`src/rtl/exit_led_pkg.sv`:
```
// exit_led_pkg: shared state encoding and LED patterns for the exit-code pager.
package exit_led_pkg;
  typedef enum logic [1:0] {IDLE, MARK, NIB, GAP} pager_state_t;
  localparam logic [3:0] LED_MARK  = 4'hF;
  localparam logic [3:0] LED_BLANK = 4'h0;
endpackage

```
`src/rtl/dwell_timer.sv`:
```
// dwell_timer: free-running phase counter, done on terminal count then wraps; clr holds it at 0.
module dwell_timer #(
  parameter int DWELL_CYCLES = 12_000_000
) (
  input  logic clk,
  input  logic resetn,
  input  logic clr,
  output logic done
);
  localparam int W = $clog2(DWELL_CYCLES);
  localparam logic [W-1:0] LAST = W'(DWELL_CYCLES - 1);
  logic [W-1:0] cnt_q, cnt_d;
  assign done  = cnt_q == LAST;
  assign cnt_d = (clr || done) ? '0 : cnt_q + 1'b1;
  always_ff @(posedge clk or negedge resetn)
    if (!resetn) cnt_q <= '0;
    else cnt_q <= cnt_d;
endmodule

```
`src/rtl/exit_led_pager.sv`:
```
// exit_led_pager: pages a captured exit code onto 4 LEDs as marker, then MS-first nibbles with gaps.
// HEARTBEAT_EN: when defined, led[0] blinks in IDLE using the shared phase timer.
module exit_led_pager
  import exit_led_pkg::*;
#(
  parameter int DWELL_CYCLES = 12_000_000,
  parameter int NIBBLES      = 8
) (
  input  logic                   clk,
  input  logic                   resetn,
  input  logic                   exit,
  input  logic [4*NIBBLES-1:0]   exitcode,
  output logic [3:0]             led,
  output logic                   busy
);
  localparam int NW = $clog2(NIBBLES);
  localparam logic [NW-1:0] NIB_TOP = NW'(NIBBLES - 1);
  pager_state_t state_q, state_d;
  logic [3:0] led_q, led_d;
  logic [NW-1:0] nib_q, nib_d, nib_dec;
  logic [4*NIBBLES-1:0] code_q, code_d;
  logic done, clr;
  assign nib_dec = nib_q - 1'b1;
`ifdef HEARTBEAT_EN
  assign clr = state_q == IDLE && exit;
`else
  assign clr = state_q == IDLE;
`endif
  dwell_timer #(.DWELL_CYCLES(DWELL_CYCLES)) u_timer (
    .clk(clk), .resetn(resetn), .clr(clr), .done(done)
  );
  always_comb begin
    state_d = state_q;
    led_d   = led_q;
    nib_d   = nib_q;
    code_d  = code_q;
    unique case (state_q)
      IDLE: begin
        if (exit) begin
          state_d = MARK;
          led_d   = LED_MARK;
          code_d  = exitcode;
          nib_d   = NIB_TOP;
        end
`ifdef HEARTBEAT_EN
        else if (done) led_d = {3'b000, ~led_q[0]};
`endif
      end
      MARK: if (done) begin
        state_d = NIB;
        nib_d   = NIB_TOP;
        led_d   = code_q[4*NIB_TOP +: 4];
      end
      NIB: if (done) begin
        state_d = GAP;
        led_d   = LED_BLANK;
      end
      GAP: if (done) begin
        state_d = nib_q == '0 ? MARK : NIB;
        nib_d   = nib_q == '0 ? NIB_TOP : nib_dec;
        led_d   = nib_q == '0 ? LED_MARK : code_q[4*nib_dec +: 4];
      end
    endcase
  end
  always_ff @(posedge clk or negedge resetn)
    if (!resetn) begin
      state_q <= IDLE;
      led_q   <= LED_BLANK;
      nib_q   <= NIB_TOP;
      code_q  <= '0;
    end else begin
      state_q <= state_d;
      led_q   <= led_d;
      nib_q   <= nib_d;
      code_q  <= code_d;
    end
  assign led  = led_q;
  assign busy = state_q != IDLE;
endmodule
```
`config.mk`:
```
export PLATFORM = asap7
export DESIGN_NAME = exit_led_pager
export DESIGN_NICKNAME = d
export VERILOG_FILES = /design/src/rtl/exit_led_pkg.sv /design/src/rtl/dwell_timer.sv /design/src/rtl/exit_led_pager.sv
export SDC_FILE = /design/constraint.sdc
export NUM_CORES = 1
export LEC_CHECK = 0
export BUFFER_PORTS_ARGS = -buffer_cell BUFx2_ASAP7_75t_R
export CORE_UTILIZATION = 55
export CORNER = WC
export CTS_BUF_LIST = BUFx8_ASAP7_75t_R
export DETAILED_ROUTE_END_ITERATION = 8
export GPL_TIMING_DRIVEN = 0
export PLACE_DENSITY = 0.79
export SLEW_MARGIN = 0
export SYNTH_ARGS = -nofsm -noshare
export SYNTH_HDL_FRONTEND = slang
export SYNTH_SLANG_ARGS = --single-unit
```
`constraint.sdc`:
```
# times in ps, capacitances in fF
create_clock -name clk -period 650 [get_ports clk]
set_input_delay 97.5 -clock clk [delete_from_list [all_inputs] [get_ports clk]]
set_output_delay 97.5 -clock clk [all_outputs]
set_load 2 [all_outputs]
```
# --- Word-level counts from Yosys, hierarchy flattened ---
# Cells that the tools add are included.
# W data, S select, Z words.
classes:
  n_addsub: 2
  n_eq_ne: 8
  shift: 1
  mux: 18
  reduce_logical: 8
ops:
  columns: ["cell", "count"]
  rows:
  - ["$shiftx A32 B6 Y4", 1]
  - ["$add A24 B1 Y24 const B", 1]
  - ["$eq A24 B24 Y1 const B", 1]
  - ["$mux W24", 1]
  - ["$mux W4", 5]
  - ["$pmux W4 S4", 1]
  - ["$mux W3", 4]
  - ["$mux W2", 5]
  - ["$pmux W3 S3", 1]
  - ["$pmux W2 S4", 1]
  - ["$reduce_and A4 Y1", 2]
  - ["$ne A2 B1 Y1 const B", 3]
  - ["$eq A2 B2 Y1 const B", 2]
  - ["$logic_not A3 Y1", 1]
  - ["$reduce_bool A3 Y1", 1]
  - ["$sub A3 B1 Y3 const B", 1]
  - ["$eq A2 B1 Y1 const B", 1]
  - ["$logic_not A2 Y1", 1]
  - ["$ne A2 B2 Y1 const B", 1]
  - ["$reduce_and A2 Y1", 1]
  - ["$reduce_bool A2 Y1", 1]
  - ["$logic_or A1 B1 Y1", 1]
totals:
  reg_bits: 65
  in_bits: 35

# --- Longest topological paths before layout ---
# Gate-level depths: netlist of run 1.
logic_depth:
  depth_word: 5
  ltp_mapped: 7
  ltp_nobuf: 5

# --- Hierarchy ---
# From an unflattened synthesis of run 1, not the netlist that was laid out.
hier_totals:
  hier_cells: 342
  hier_area_um2: 51.453
modules_own_cells:
  columns: ["module", "instances", "cells_per_inst", "area_per_inst_um2", "seq_area_each_um2"]
  rows:
  - ["exit_led_pager", 1, 218, 32.353, 15.542]
  - ["dwell_timer", 1, 124, 19.100, 9.098]

# --- Worst setup path after synthesis of run 1 ---
# OpenSTA, ideal clock, no wires.
synth_path:
  kind: "reg2reg"
  start: "register u_timer.cnt_q[0]"
  end: "register nib_q[2]"
  setup_ps: 10.6
  arrival_time_ps: 509.8
  path_slack_ps: 129.6
  stages_incl_launch_ff: 8
  path_buffers: 2
  period_less_slack_ps: 520.4
  cell_sequence: "DFFASRHQNx1 -> OR5x1 -> BUFx3 -> OR5x1 -> OR3x1 -> OR5x1 -> OA211x2 -> BUFx6f"
synth_between:
  elab_chain_len: 3
synth_rtl:
  columns: ["element", "line", "text"]
  rows:
  - ["from (decl)", "dwell_timer.sv:12", "logic [W-1:0] cnt_q, cnt_d;"]
  - ["from (signal assigned)", "dwell_timer.sv:17", "else cnt_q <= cnt_d;"]
  - ["$eq A24 B24 Y1 (*)", "dwell_timer.sv:13", "assign done = cnt_q == LAST;"]
  - ["$ne A2 B1 Y1 (no source line)", null, null]
  - ["$reduce_and A4 Y1 (no source line) (*)", null, null]
  - ["to (signal assigned)", "exit_led_pager.sv:74", "nib_q <= nib_d;"]
  - ["to (decl)", "exit_led_pager.sv:20", "logic [NW-1:0] nib_q, nib_d, nib_dec;"]
# Mark *: on every way between the ends. The rest lies on a longest branch, timed or not.
# A chain may end at the register's enable or synchronous reset.

# --- Final worst setup path of run 1 ---
layout_path:
  start: "register u_timer.cnt_q[0]"
  end: "register led_q[3] (netlist: led[3])"
layout_between:
  elab_chain_len: 3
layout_rtl:
  columns: ["element", "line", "text"]
  rows:
  - ["$eq A24 B24 Y1 (*)", "dwell_timer.sv:13", null]
  - ["$ne A2 B1 Y1 (no source line)", null, null]
  - ["$reduce_and A4 Y1 (no source line) (*)", null, null]
  - ["to (signal assigned)", "exit_led_pager.sv:73", "led_q <= led_d;"]
  - ["to (decl)", "exit_led_pager.sv:19", "logic [3:0] led_q, led_d;"]
# Marks and branches as above.

==> results.md, run 1 <==
Status:
- The run finished with clean final reports.

Global route:
- In the global route stage, overall resource usage came out at 8.481%.
- The routing usage on M4 is 2.525%.
- Entering global routing, the biggest net connects 31 pins.
- For this run, global-route usage on M3 was measured as between 10% and 20%.
- The layer flagged by global routing as most heavily used is M2.
- The overflow left after global routing is 0.
- The wire length of the first global-routing pass is 1479 um.
- The M2 demand-to-capacity share in global routing is 21.84%.
- The number of global-route vias before repair is 3216.

Clock network:
- Hold repair after CTS inserted 0 buffers.
- No sink is reached through more buffers than the 2 on the longest clock path.
- Clock tree synthesis inserted a total of 9 buffers.
- The H-tree was split into 3 levels.
- The tree is rooted in a BUFx8_ASAP7_75t_R.
- The number of clock sinks is 65.
- The clock reaches the later pin of the worst-skew pair after 75 ps.
- The clock tree from TritonCTS is done.
- Post-CTS repair changed the size of 0 cells.
- The clock-pin transition on the worst setup and hold timing paths is about 22 ps.
- The number of buffers inserted to repair setup after CTS is 0.

Floorplan:
- The floorplan step defined a core boundary enclosing 85.76 um2.
- The die height is 11.42 um.
- The initial utilization of the core area, before any placement, comes to a little under three fifths.
- The die covers 130.4 um2.
- The row count is 34.
- The die outline width is around 11 um.
- Pin placement for this block handled 40 I/O pins.

Detailed routing:
- The routed via count divided by cell count is roughly 6.6.
- After the first detailed-routing iteration, the DRC count stood at 152.
- The detail route stage leaves a number of antenna-violating nets equal to 0.
- The average wire per standard cell is approximately 1.7 um.
- The routed layout has between 3000 and 4000 vias.
- The first detailed-routing pass ran for 2 iterations.
- The number of remaining DRC errors is 0.
- After detailed routing, the total wire length is 870 um.

Power:
- The switching power is ~0.000078 W.
- The part of the total power dissipated in combinational logic is 26.0%.
- Net switching is 29.78% of the power.
- The leakage component of the power is about 580 nW.
- The internal portion of total power is 0.0001831 W.
- Registers are responsible for a little under half of the overall power.
- Of the total power, the clock network draws about 28%.
- The maximum VDD drop is 1331 uV.
- The power density relative to cell area is 4425 mW/mm2.

Cells and area:
- The final net count is 482.
- 0 antenna diodes ended up in the layout.
- The share of cells above drive strength 1 is 29.27%.
- The final standard cell utilization of the core is between 60% and 70%.
- The finished layout holds 519 standard cells, fillers aside.
- From synthesis to final layout, the design area changed by 21.12%.

Logic synthesis:
- For this run, the register share of the synthesized area comes to between 50% and 60%.
- The cell area after synthesis is 48.80 um2.
- Counting flops and latches in the post-synthesis netlist gives 65.
- For this run, the number of Yosys warnings is 1.
- The mean area per synthesized cell is between 0.1 and 0.15 um2.
- The synthesized netlist contains 25 unique library cells.
- The number of instances in the synthesized netlist is 331.

Run:
- Max-cap violations in this run came to 0.

Placement:
- The wire-length estimate of the detail-placed layout is 651.5 um.
- The global placer's final weighted congestion is 0.5341.
- Input and output buffers added on the ports amount to 39.
- The number of placed instances, taps included, is 504.

Worst setup path:
- The start-to-end type of the worst setup path is reg -> reg.
- STA classifies the critical path endpoint as a flip-flop.
- The data arrival time at the worst-slack endpoint is 597 ps.
- The worst setup path is launched from a flip-flop.
- The endpoint of the worst-slack reg-to-reg timing path is led[3].
- The minimum setup slack among reg-to-reg paths is 95 ps.
- The data required time at the worst endpoint is 692 ps.
- Counting cells, the worst reg-to-reg path comes to 7.
- The critical path starts at u_timer.cnt_q[0].
- In this run the worst path has a maximum fanout of 10.
- Following the worst setup path forward leads to its endpoint at led[3].
- The reg-to-reg critical path startpoint is u_timer.cnt_q[0].

STA:
- For this run, the top clock speed supported by timing is 1801 MHz.
- The slew at the pin with the worst max-slew slack is approximately 98 ps.
- Setup repair after global routing left no endpoint under its margin.
- The tightest slew margin relative to the limit is 69.34%.
- The final number of max-transition violations is 0.
- The clock tree skew after final layout is between 5 and 6 ps.
- After layout, the minimum clock period comes to 555.3 ps.
- The final sum of negative setup slack is 0 ps.
- The number of hold-slack violations in the final timing report was 0.
- The share of the clock period used by the worst path after layout is 85.43%.
- Setup violations remaining at the end of the flow were counted as 0.

Min path:
- The path class of the tightest hold or removal check is in -> async.
## worst min path at each step
stage                                  end  slack [ps]  cells past startpoint
after CTS                       code_q[17]          18                      1
after global placement    u_timer.cnt_q[4]         101                      2
after floorplan                   nib_q[0]          55                      0
after detailed placement        code_q[17]          98                      1
final                           code_q[17]          17                      1
after global routing            code_q[16]          16                      1
## cell usage in the layout, fill, tap and decap left out, types with 4 or more instances in the layout
cell type	instances
NOR2x1_ASAP7_75t_R	26
INVx2_ASAP7_75t_R	4
OR3x1_ASAP7_75t_R	17
AND3x1_ASAP7_75t_R	22
DFFASRHQNx1_ASAP7_75t_R	65
NAND2x1_ASAP7_75t_R	27
OA211x2_ASAP7_75t_R	11
INVx1_ASAP7_75t_R	27
OR4x1_ASAP7_75t_R	10
BUFx2_ASAP7_75t_R	56
OR5x1_ASAP7_75t_R	7
TIEHIx1_ASAP7_75t_R	65
OA22x2_ASAP7_75t_R	4
XOR2x2_ASAP7_75t_R	5
BUFx8_ASAP7_75t_R	10
OR2x2_ASAP7_75t_R	9
AO21x1_ASAP7_75t_R	32
OA21x2_ASAP7_75t_R	9
OAI21x1_ASAP7_75t_R	10
AOI21x1_ASAP7_75t_R	5
AND2x2_ASAP7_75t_R	17
## cell type report
type	instances	area (um2)
Fill cell	466	26.65
Sequential cell	65	24.64
Multi-Input combinational cell	219	21.43
Timing Repair Buffer	41	3.499
Tie cell	65	2.843
Tap cell	68	1.983
Clock buffer	10	1.750
Buffer	20	1.545
Inverter	26	1.137
Clock inverter	5	0.2770
## sequential cells by signal, summed over array words and instances (netlist names)
register	count
nib_q	3
state_q	2
led	4
u_timer.cnt_q	24
code_q	32
## cells by family (layout without fill, tap and decap cells)
group | Yosys count | after routing | share of synthesized area [%]
and+or+nand+nor | 137 | 137 | 25.34
xor gates and xnor gates | 5 | 5 | 1.643
AOI/OAI and AO/OA | 77 | 77 | 16.94
other | 1 | 65 | 0.08963
DFF | 65 | 65 | 50.49
buffers and inverters | 46 | 102 | 5.497
## power by group through the flow
stage	clock network [W]	registers (W)	logic, W
after floorplan	0	0.000118	0.0000559
after global placement	0	0.000120	0.0000653
after detailed placement	0	0.000121	0.0000673
after CTS	0.0000752	0.000119	0.0000677
after global routing	0.0000782	0.000120	0.0000717
final	0.0000742	0.000119	0.0000679
## stage by stage
stage | power [W] | cell area (um2) | worst slack (ps) | hold WS (ps)
after detailed placement | 0.0001881 | 57.08 | 101.4 | 98.31
after global placement | 0.0001858 | 56.42 | 103.5 | 100.8
after floorplan | 0.0001737 | 51.60 | 129.6 | 54.66
after CTS | 0.0002623 | 59.11 | 95.26 | 18.18
after global routing | 0.0002703 | 59.11 | 79.56 | 15.96
final | 0.0002615 | 59.11 | 94.72 | 17.32
## cells in the mapped netlist
cell type,instances,share of area [%]
BUFx3_ASAP7_75t_R,1,0.18
NAND2x1_ASAP7_75t_R,27,4.8
XOR2x2_ASAP7_75t_R,5,1.6
AOI211x1_ASAP7_75t_R,2,0.72
AO21x1_ASAP7_75t_R,32,5.7
OR4x1_ASAP7_75t_R,10,2.1
OR5x1_ASAP7_75t_R,7,1.7
AOI21x1_ASAP7_75t_R,5,1.2
OAI21x1_ASAP7_75t_R,10,2.4
INVx1_ASAP7_75t_R,26,2.3
BUFx2_ASAP7_75t_R,18,2.7
AND4x1_ASAP7_75t_R,2,0.42
NOR2x1_ASAP7_75t_R,26,4.7
BUFx6f_ASAP7_75t_R,1,0.30
AND3x1_ASAP7_75t_R,22,3.9
OR2x2_ASAP7_75t_R,9,1.6
AND2x2_ASAP7_75t_R,17,3.0
OR3x1_ASAP7_75t_R,17,3.0
OA22x2_ASAP7_75t_R,4,1.2
AO33x2_ASAP7_75t_R,2,0.60
OA211x2_ASAP7_75t_R,11,2.6
AO221x1_ASAP7_75t_R,2,0.60
OA21x2_ASAP7_75t_R,9,1.9
TIEHIx1_ASAP7_75t_R,1,0.090
DFFASRHQNx1_ASAP7_75t_R,65,50
## critical path, cell delays in order, from the launching register on
cell and delay [ps]:
DFFASRHQNx1_ASAP7_75t_R 118, OR5x1_ASAP7_75t_R 81, BUFx3_ASAP7_75t_R 41, OR5x1_ASAP7_75t_R 77
OR3x1_ASAP7_75t_R 64, BUFx2_ASAP7_75t_R 58, OAI21x1_ASAP7_75t_R 40, OA22x2_ASAP7_75t_R 44
## metal layers
| layer | up-vias | part of all wire, % | wire length (um) |
|---|---|---|---|
| M5 | 0 | 3.3 | 29 |
| M4 | 30 | 10 | 89 |
| M3 | 196 | 46 | 397 |
| M2 | 1896 | 41 | 353 |
| M1 | 1303 | - | - |
| M7 | - | 0 | 0 |
| M6 | 0 | 0 | 0 |
No activity file was read; power rests on OpenSTA's default activity.
==> run 2, diff against run 1 <==
--- a/config.mk
+++ b/config.mk
@@ -12,6 +12,7 @@
 export DETAILED_ROUTE_END_ITERATION = 8
 export GPL_TIMING_DRIVEN = 0
 export PLACE_DENSITY = 0.79
+export REMOVE_ABC_BUFFERS = 1
 export SLEW_MARGIN = 0
 export SYNTH_ARGS = -nofsm -noshare
 export SYNTH_HDL_FRONTEND = slang
==> run 2 against run 1 <==
  * Combinational power fell by 4.6%
  * First-iteration DRC count fell by 61%
  * Sequential share of layout area rose by 0.63 points
  * Critical path depth fell by 2
  * Worst setup slack got worse by 46 ps
  * Clock skew fell by 1.4 ps
==> results.md, run 2 (same netlist as run 1, synthesis figures left out) <==
Status:
- The run finished with clean final reports.

Floorplan:
- The number of top-level design ports is 40.
- The die outline width is 11.42 um.
- The area enclosed by the die boundary is 130.4 um2.
- Row generation in the floorplan step produced 34 rows.
- The die height is 11.42 um.
- The core region is 85.76 um2.
- Once the floorplan was initialized, standard cells occupied 56.90% of the core.

Global route:
- Entering global routing, the biggest net connects 28 pins.
- The first global-routing pass estimated 1419 um of wire.
- The total overflow left after global routing is 0.
- The total global-route track usage is 8.162%.
- The number of global-route vias before repair was 3182.

STA:
- Setup repair after global routing left no endpoint under its margin.
- The share of the clock period used by the worst path after layout is 92.43%.
- The achievable frequency is 1664 MHz.
- On the final layout, the worst clock skew is ~4.1 ps.
- The total setup violations reported at the end of the flow is 0.
- After routing, the total negative slack on setup checks comes to 0 ps.
- The final number of max-transition violations is 0.
- The number of hold-slack violations in the final timing report is 0.
- The smallest hold slack is 24.53 ps.
- The final critical-path required period is 600.8 ps.
- For the pin with the worst max-slew slack, the measured transition is 222.3 ps.
- The tightest slew margin relative to the limit is approximately 30%.
- The smallest setup slack after layout is about 49 ps.

Clock network:
- The number of CTS-inserted buffers is 9.
- The number of levels the H-tree was split into is 3.
- The clock tree from TritonCTS is done.
- The number of buffers inserted to repair setup after CTS is 0.
- Hold repair after CTS inserted 0 buffers.
- The number of clock sinks is 65.
- In this run the deepest clock path goes through 2 buffers.
- The clock root buffer is BUFx8_ASAP7_75t_R.
- The clock-pin transition on the worst setup and hold timing paths is ~22 ps.
- The count of instances resized after the clock tree is built is 0.
- The clock reaches the later pin of the worst-skew pair after 74 ps.

Detailed routing:
- The total number of vias is 3337.
- In the final routing, the length of wire on M2 measures 299 um.
- The remaining antenna violation count is 0.
- The M3 routed wirelength is 419 um.
- The length of the first detailed-routing pass in iterations is 4.
- The average wire per standard cell is 1.628 um.
- After detailed routing, the number of remaining DRC violations is 0.
- The routed via count divided by cell count is 6.608.
- The detailed router's first-iteration violation count is 60.
- The final wirelength is around 820 um.
- The routed design uses 69 um of M4 wire.

Placement:
- Detailed placement ended at an HPWL of 617 um.
- The quantity of I/O buffers inserted on ports is 39.
- The global placer's final weighted congestion is around 0.54.
- The pre-CTS setup slack is 66.15 ps.
- Including well taps, the total number of placed cells is 489.

Worst setup path:
- The critical path in this run is classified as reg -> reg.
- The start point of the critical path is u_timer.cnt_q[0].
- The data required time at the worst endpoint is 714 ps.
- The startpoint type of the worst setup path is a flip-flop.
- The worst setup path is captured at a flip-flop.
- In this run the critical register-to-register path is launched from u_timer.cnt_q[0].
- The data arrival time at the worst-slack endpoint is 665 ps.
- In this run the worst path has a maximum fanout of 17.

Cells and area:
- The register bank with the most flops is code_q.
- The area growth from synthesis to layout is 19.33%.
- 0 antenna diodes ended up in the layout.
- The register area is between 20 and 25 um2.
- The flip-flop count of the largest register, all copies and words added is 32.
- The filler cells instantiated in the layout total 471.
- The share of cells above drive strength 1 is 27.00%.
- The multi-input logic area is 21.43 um2.
- Leaving out fill and tap cells, the most frequent cells in the layout are DFFASRHQNx1_ASAP7_75t_R (65), TIEHIx1_ASAP7_75t_R (65), BUFx2_ASAP7_75t_R (38).
- At the end of the flow the core is filled with cells to 67.90%.
- The final net count is 467.
- The filler-free cell count of the finished design is 505.

Power:
- The internal portion of total power is about 0.00018 W.
- The part of the total power dissipated in combinational logic is 25.0%.
- The sequential cell fraction of total power is approximately 47%.
- In this run the power density over the cells is 4447 mW/mm2.
- In this run, the clock network consumes 28.4% of the power.
- Net switching is 30.32% of the power.
- The leakage component of the power is 565.0 nW.
- The analysis attributes to net switching a power of 0.00007852 W.
- The maximum VDD drop is 1362 uV.

Min path:
- The tightest min-delay check is of the in -> async type.

Run:
- Across the run, the number of max-cap violations was 0.
run 2: worst max-delay path, stage by stage, from the launching register on:
cell	delay, ps
DFFASRHQNx1_ASAP7_75t_R	118
OR5x1_ASAP7_75t_R	118
OR5x1_ASAP7_75t_R	86
OR3x1_ASAP7_75t_R	97
AND2x2_ASAP7_75t_R	86
OA211x2_ASAP7_75t_R	77
run 2: path summary, 6_finish.rpt:
path | to | slack, ps | cells after the start
worst max-delay path | u_timer.cnt_q[20] | 49 | 5
worst min-delay path | u_timer.cnt_q[2] | 25 | 1
worst max register to register | u_timer.cnt_q[20] | 49 | 5
worst min register to register | code_q[27] | 102 | 2
max in group asynchronous | nib_q[1] | 477 | 3
min in group clk | code_q[28] | 52 | 2
run 2: power groups by stage:
stage	registers (W)	logic (W)	clock network, W
detailed placement	0.000122	0.0000644	0
CTS	0.000121	0.0000647	0.0000746
global placement	0.000122	0.0000619	0
floorplan	0.000119	0.0000532	0
finish	0.000121	0.0000648	0.0000736
global route	0.000122	0.0000687	0.0000775
run 2: per-stage QoR:
| step | power (W) | instance area (um2) |
|---|---|---|
| detailed placement | 0.0001864 | 56.21 |
| CTS | 0.0002599 | 58.23 |
| global placement | 0.0001836 | 54.88 |
| floorplan | 0.0001725 | 50.05 |
| global route | 0.0002682 | 58.23 |
| finish | 0.0002589 | 58.23 |
run 2: cell type report:
class,count,area share [%]
flip-flops and latches,65,42.31
multi-input cells,219,36.81
repair buffers,46,7.161
tie cells,65,4.882
well taps,68,3.405
clock buffers,9,2.704
inverters,26,1.953
clock inverters,7,0.7762
run 2: metal layers:
layer | vias up | part of all wire, % | track usage, %
M1 | 1274 | - | -
M2 | 1836 | 36 | 17.86
M3 | 194 | 51 | 16.19
M4 | 33 | 8.4 | 2.585
M5 | 0 | 4.0 | 3.576
M6 | 0 | 0 | 0
M7 | - | 0 | 0
==> run 3, diff against run 2 <==
--- a/config.mk
+++ b/config.mk
@@ -11,8 +11,8 @@
 export CTS_BUF_LIST = BUFx8_ASAP7_75t_R
 export DETAILED_ROUTE_END_ITERATION = 8
 export GPL_TIMING_DRIVEN = 0
+export MAX_ROUTING_LAYER = M5
 export PLACE_DENSITY = 0.79
-export REMOVE_ABC_BUFFERS = 1
 export SLEW_MARGIN = 0
 export SYNTH_ARGS = -nofsm -noshare
 export SYNTH_HDL_FRONTEND = slang
==> run 3 against run 2 <==
  * Sequential power about the same
  * Power increased by 1.1%
  * Wire length increased by 5.8%
  * Clock-buffer cell count increased by 1
  * Cell area increased by 1.5%
==> results.md, run 3 (same netlist as run 1, synthesis figures left out) <==
Cells and area:
- The register with the most flip-flops in the layout has 32 of them.
- The count of inserted antenna diode cells is 0.
- The register with the most flip-flops in the final layout is code_q.
- The final standard cell utilization of the core is 68.92%.
- The finished layout holds 519 standard cells, fillers aside.
- The signed area change from the synthesized netlist to the final layout is 21.12%.
- In the final layout, the share of cells above drive strength 1 is approximately 30%.
- At the end of the flow, the number of nets in the layout was 482.
- The total of fill cells in the finished design is 466.
- In the layout the commonest cells are DFFASRHQNx1_ASAP7_75t_R (65), TIEHIx1_ASAP7_75t_R (65), BUFx2_ASAP7_75t_R (56).

Global route:
- The pin count of the biggest net entering global routing is 31.
- The overflow left after global routing is 0.
- The number of global-route vias before repair is 3182.
- The first global-routing pass estimated 1486 um of wire.
- In the global route stage, overall resource usage came out at 11.05%.

Worst setup path:
- The worst setup path is captured at a flip-flop.
- The startpoint type of the worst setup path is a flip-flop.
- The critical path is of the reg -> reg type.
- The maximum fanout count along the critical path is 10.
- The data arrival time at the worst-slack endpoint is 598 ps.
- The endpoint of the worst-slack reg-to-reg timing path is led[3].
- Measured in cells, the most critical reg-to-reg path has a length of 7.
- At the worst endpoint, the required time is just under 700 ps.
- The reg-to-reg critical path startpoint is u_timer.cnt_q[0].
- The most critical setup path has its endpoint at led[3].
- In this run the register-to-register setup slack is 95 ps.
- The critical path starts at u_timer.cnt_q[0].

Clock network:
- The tree is rooted in a BUFx8_ASAP7_75t_R.
- The clock-pin transition on the worst setup and hold timing paths is 22 ps.
- The quantity of hold-fixing buffers added after cts is 0.
- The number of buffers inserted to repair setup after CTS is 0.
- The clock tree from TritonCTS is done.
- The count of instances resized after the clock tree is built is 0.
- The clock latency on the worst-skew pair is 75 ps.
- The number of clock sinks is 65.
- The clock tree synthesis step divided the H-tree into 3 levels.
- Clock tree synthesis inserted a total of 9 buffers.
- The clock passes through at most 2 buffers.

STA:
- The number of hold-slack violations in the final timing report is 0.
- The worst path uses a little under nine tenths of the clock period.
- Measured against its own limit, the worst slew margin works out to 68.97%.
- The slew at the pin with the worst max-slew slack is slightly below 100 ps.
- The achievable frequency is 1802 MHz.
- The clock tree skew after final layout is around 4.4 ps.
- In the final timing run, aggregate negative setup slack is 0 ps.
- The final number of max-transition violations is 0.
- For the finished layout, the period the worst path requires is 554.8 ps.
- Setup repair after global routing left no endpoint under its margin.
- The total setup violations reported at the end of the flow is 0.

Floorplan:
- The die outline width is 11.42 um.
- The die height is approximately 11 um.
- During I/O placement, the number of pins put on the boundary was 40.
- Once the floorplan was initialized, standard cells occupied 56.90% of the core.
- The row count is 34.
- The die covers about 130 um2.
- The area of the core is roughly 86 um2.

Power:
- The maximum VDD drop is between 1000 and 1500 uV.
- For this design the static power due to leakage is around 580 nW.
- The overall power consumption is around 0.00026 W.
- In this run the power density over the cells is 4430 mW/mm2.

Status:
- The run finished with clean final reports.

Detailed routing:
- The detailed router's first-iteration violation count is 156.
- The length of the first detailed-routing pass in iterations is 4.
- The routed via count divided by cell count is 6.592.
- The remaining antenna violation count is 0.
- In the routed design, unresolved DRC markers number 0.
- The total number of vias is about 3400.
- The final wirelength is 870 um.
- The average wire per standard cell is 1.676 um.

Placement:
- During placement, the flow inserted port buffers numbering 39.
- The half-perimeter wire length after detailed placement is 651.5 um.
- The number of placed instances, taps included, is 504.
- The global placer's final weighted congestion is 0.5930.

Run:
- The tool flagged a number of max-cap violations equal to 0.

Min path:
- The min-delay analysis places its worst path in the category in -> async.
run 3: changes by cell type in the layout (fill, tap and decap cells not counted), sizes merged:
cell  change
BUF      +16
INV       -2
run 3: power by group:
group / switching, W / internal [W]
sequential: 0.0000162 / 0.000103
clock: 0.0000324 / 0.0000421
combinational: 0.0000296 / 0.0000379
run 3: worst min-delay path by stage:
stage | start | endpoint | cells past startpoint
2_1_floorplan | resetn | nib_q[0] | 0
3_3_place_gp | u_timer.cnt_q[4] | u_timer.cnt_q[4] | 2
3_5_place_dp | resetn | code_q[17] | 1
4_1_cts | resetn | code_q[17] | 1
5_1_grt | resetn | code_q[16] | 1
6_report | resetn | code_q[17] | 1
run 3: worst max-delay path, stage by stage (launching register included):
cell	delay, ps
DFFASRHQNx1_ASAP7_75t_R	118
OR5x1_ASAP7_75t_R	81
BUFx3_ASAP7_75t_R	41
OR5x1_ASAP7_75t_R	77
OR3x1_ASAP7_75t_R	64
BUFx2_ASAP7_75t_R	58
OAI21x1_ASAP7_75t_R	40
OA22x2_ASAP7_75t_R	44
run 3: metrics by stage:
stage / hold WS (ps) / cell area, um2 / setup WS [ps]
final: 17.71 / 59.11 / 95.16
after global routing: 16.36 / 59.11 / 80.18
after global placement: 100.9 / 56.42 / 103.5
after floorplan: 54.66 / 51.60 / 129.6
after detailed placement: 98.32 / 57.08 / 101.4
after CTS: 18.15 / 59.11 / 95.20
run 3: final cells by class:
class / instances / area (um2) / share of cell area, %
inverters: 26 / 1.137 / 1.924
clock buffers: 10 / 1.750 / 2.960
clock inverters: 5 / 0.2770 / 0.4687
well taps: 68 / 1.983 / 3.355
tie cells: 65 / 2.843 / 4.810
flip-flops and latches: 65 / 24.64 / 41.69
plain buffers: 20 / 1.545 / 2.615
repair buffers: 41 / 3.499 / 5.920
multi-input cells: 219 / 21.43 / 36.26
run 3: metal layers:
layer,global-route usage [%],wire [um]
M7,-,0
M4,2.645,87
M3,14.87,401
M5,2.332,22
M2,22.27,359
M6,-,0
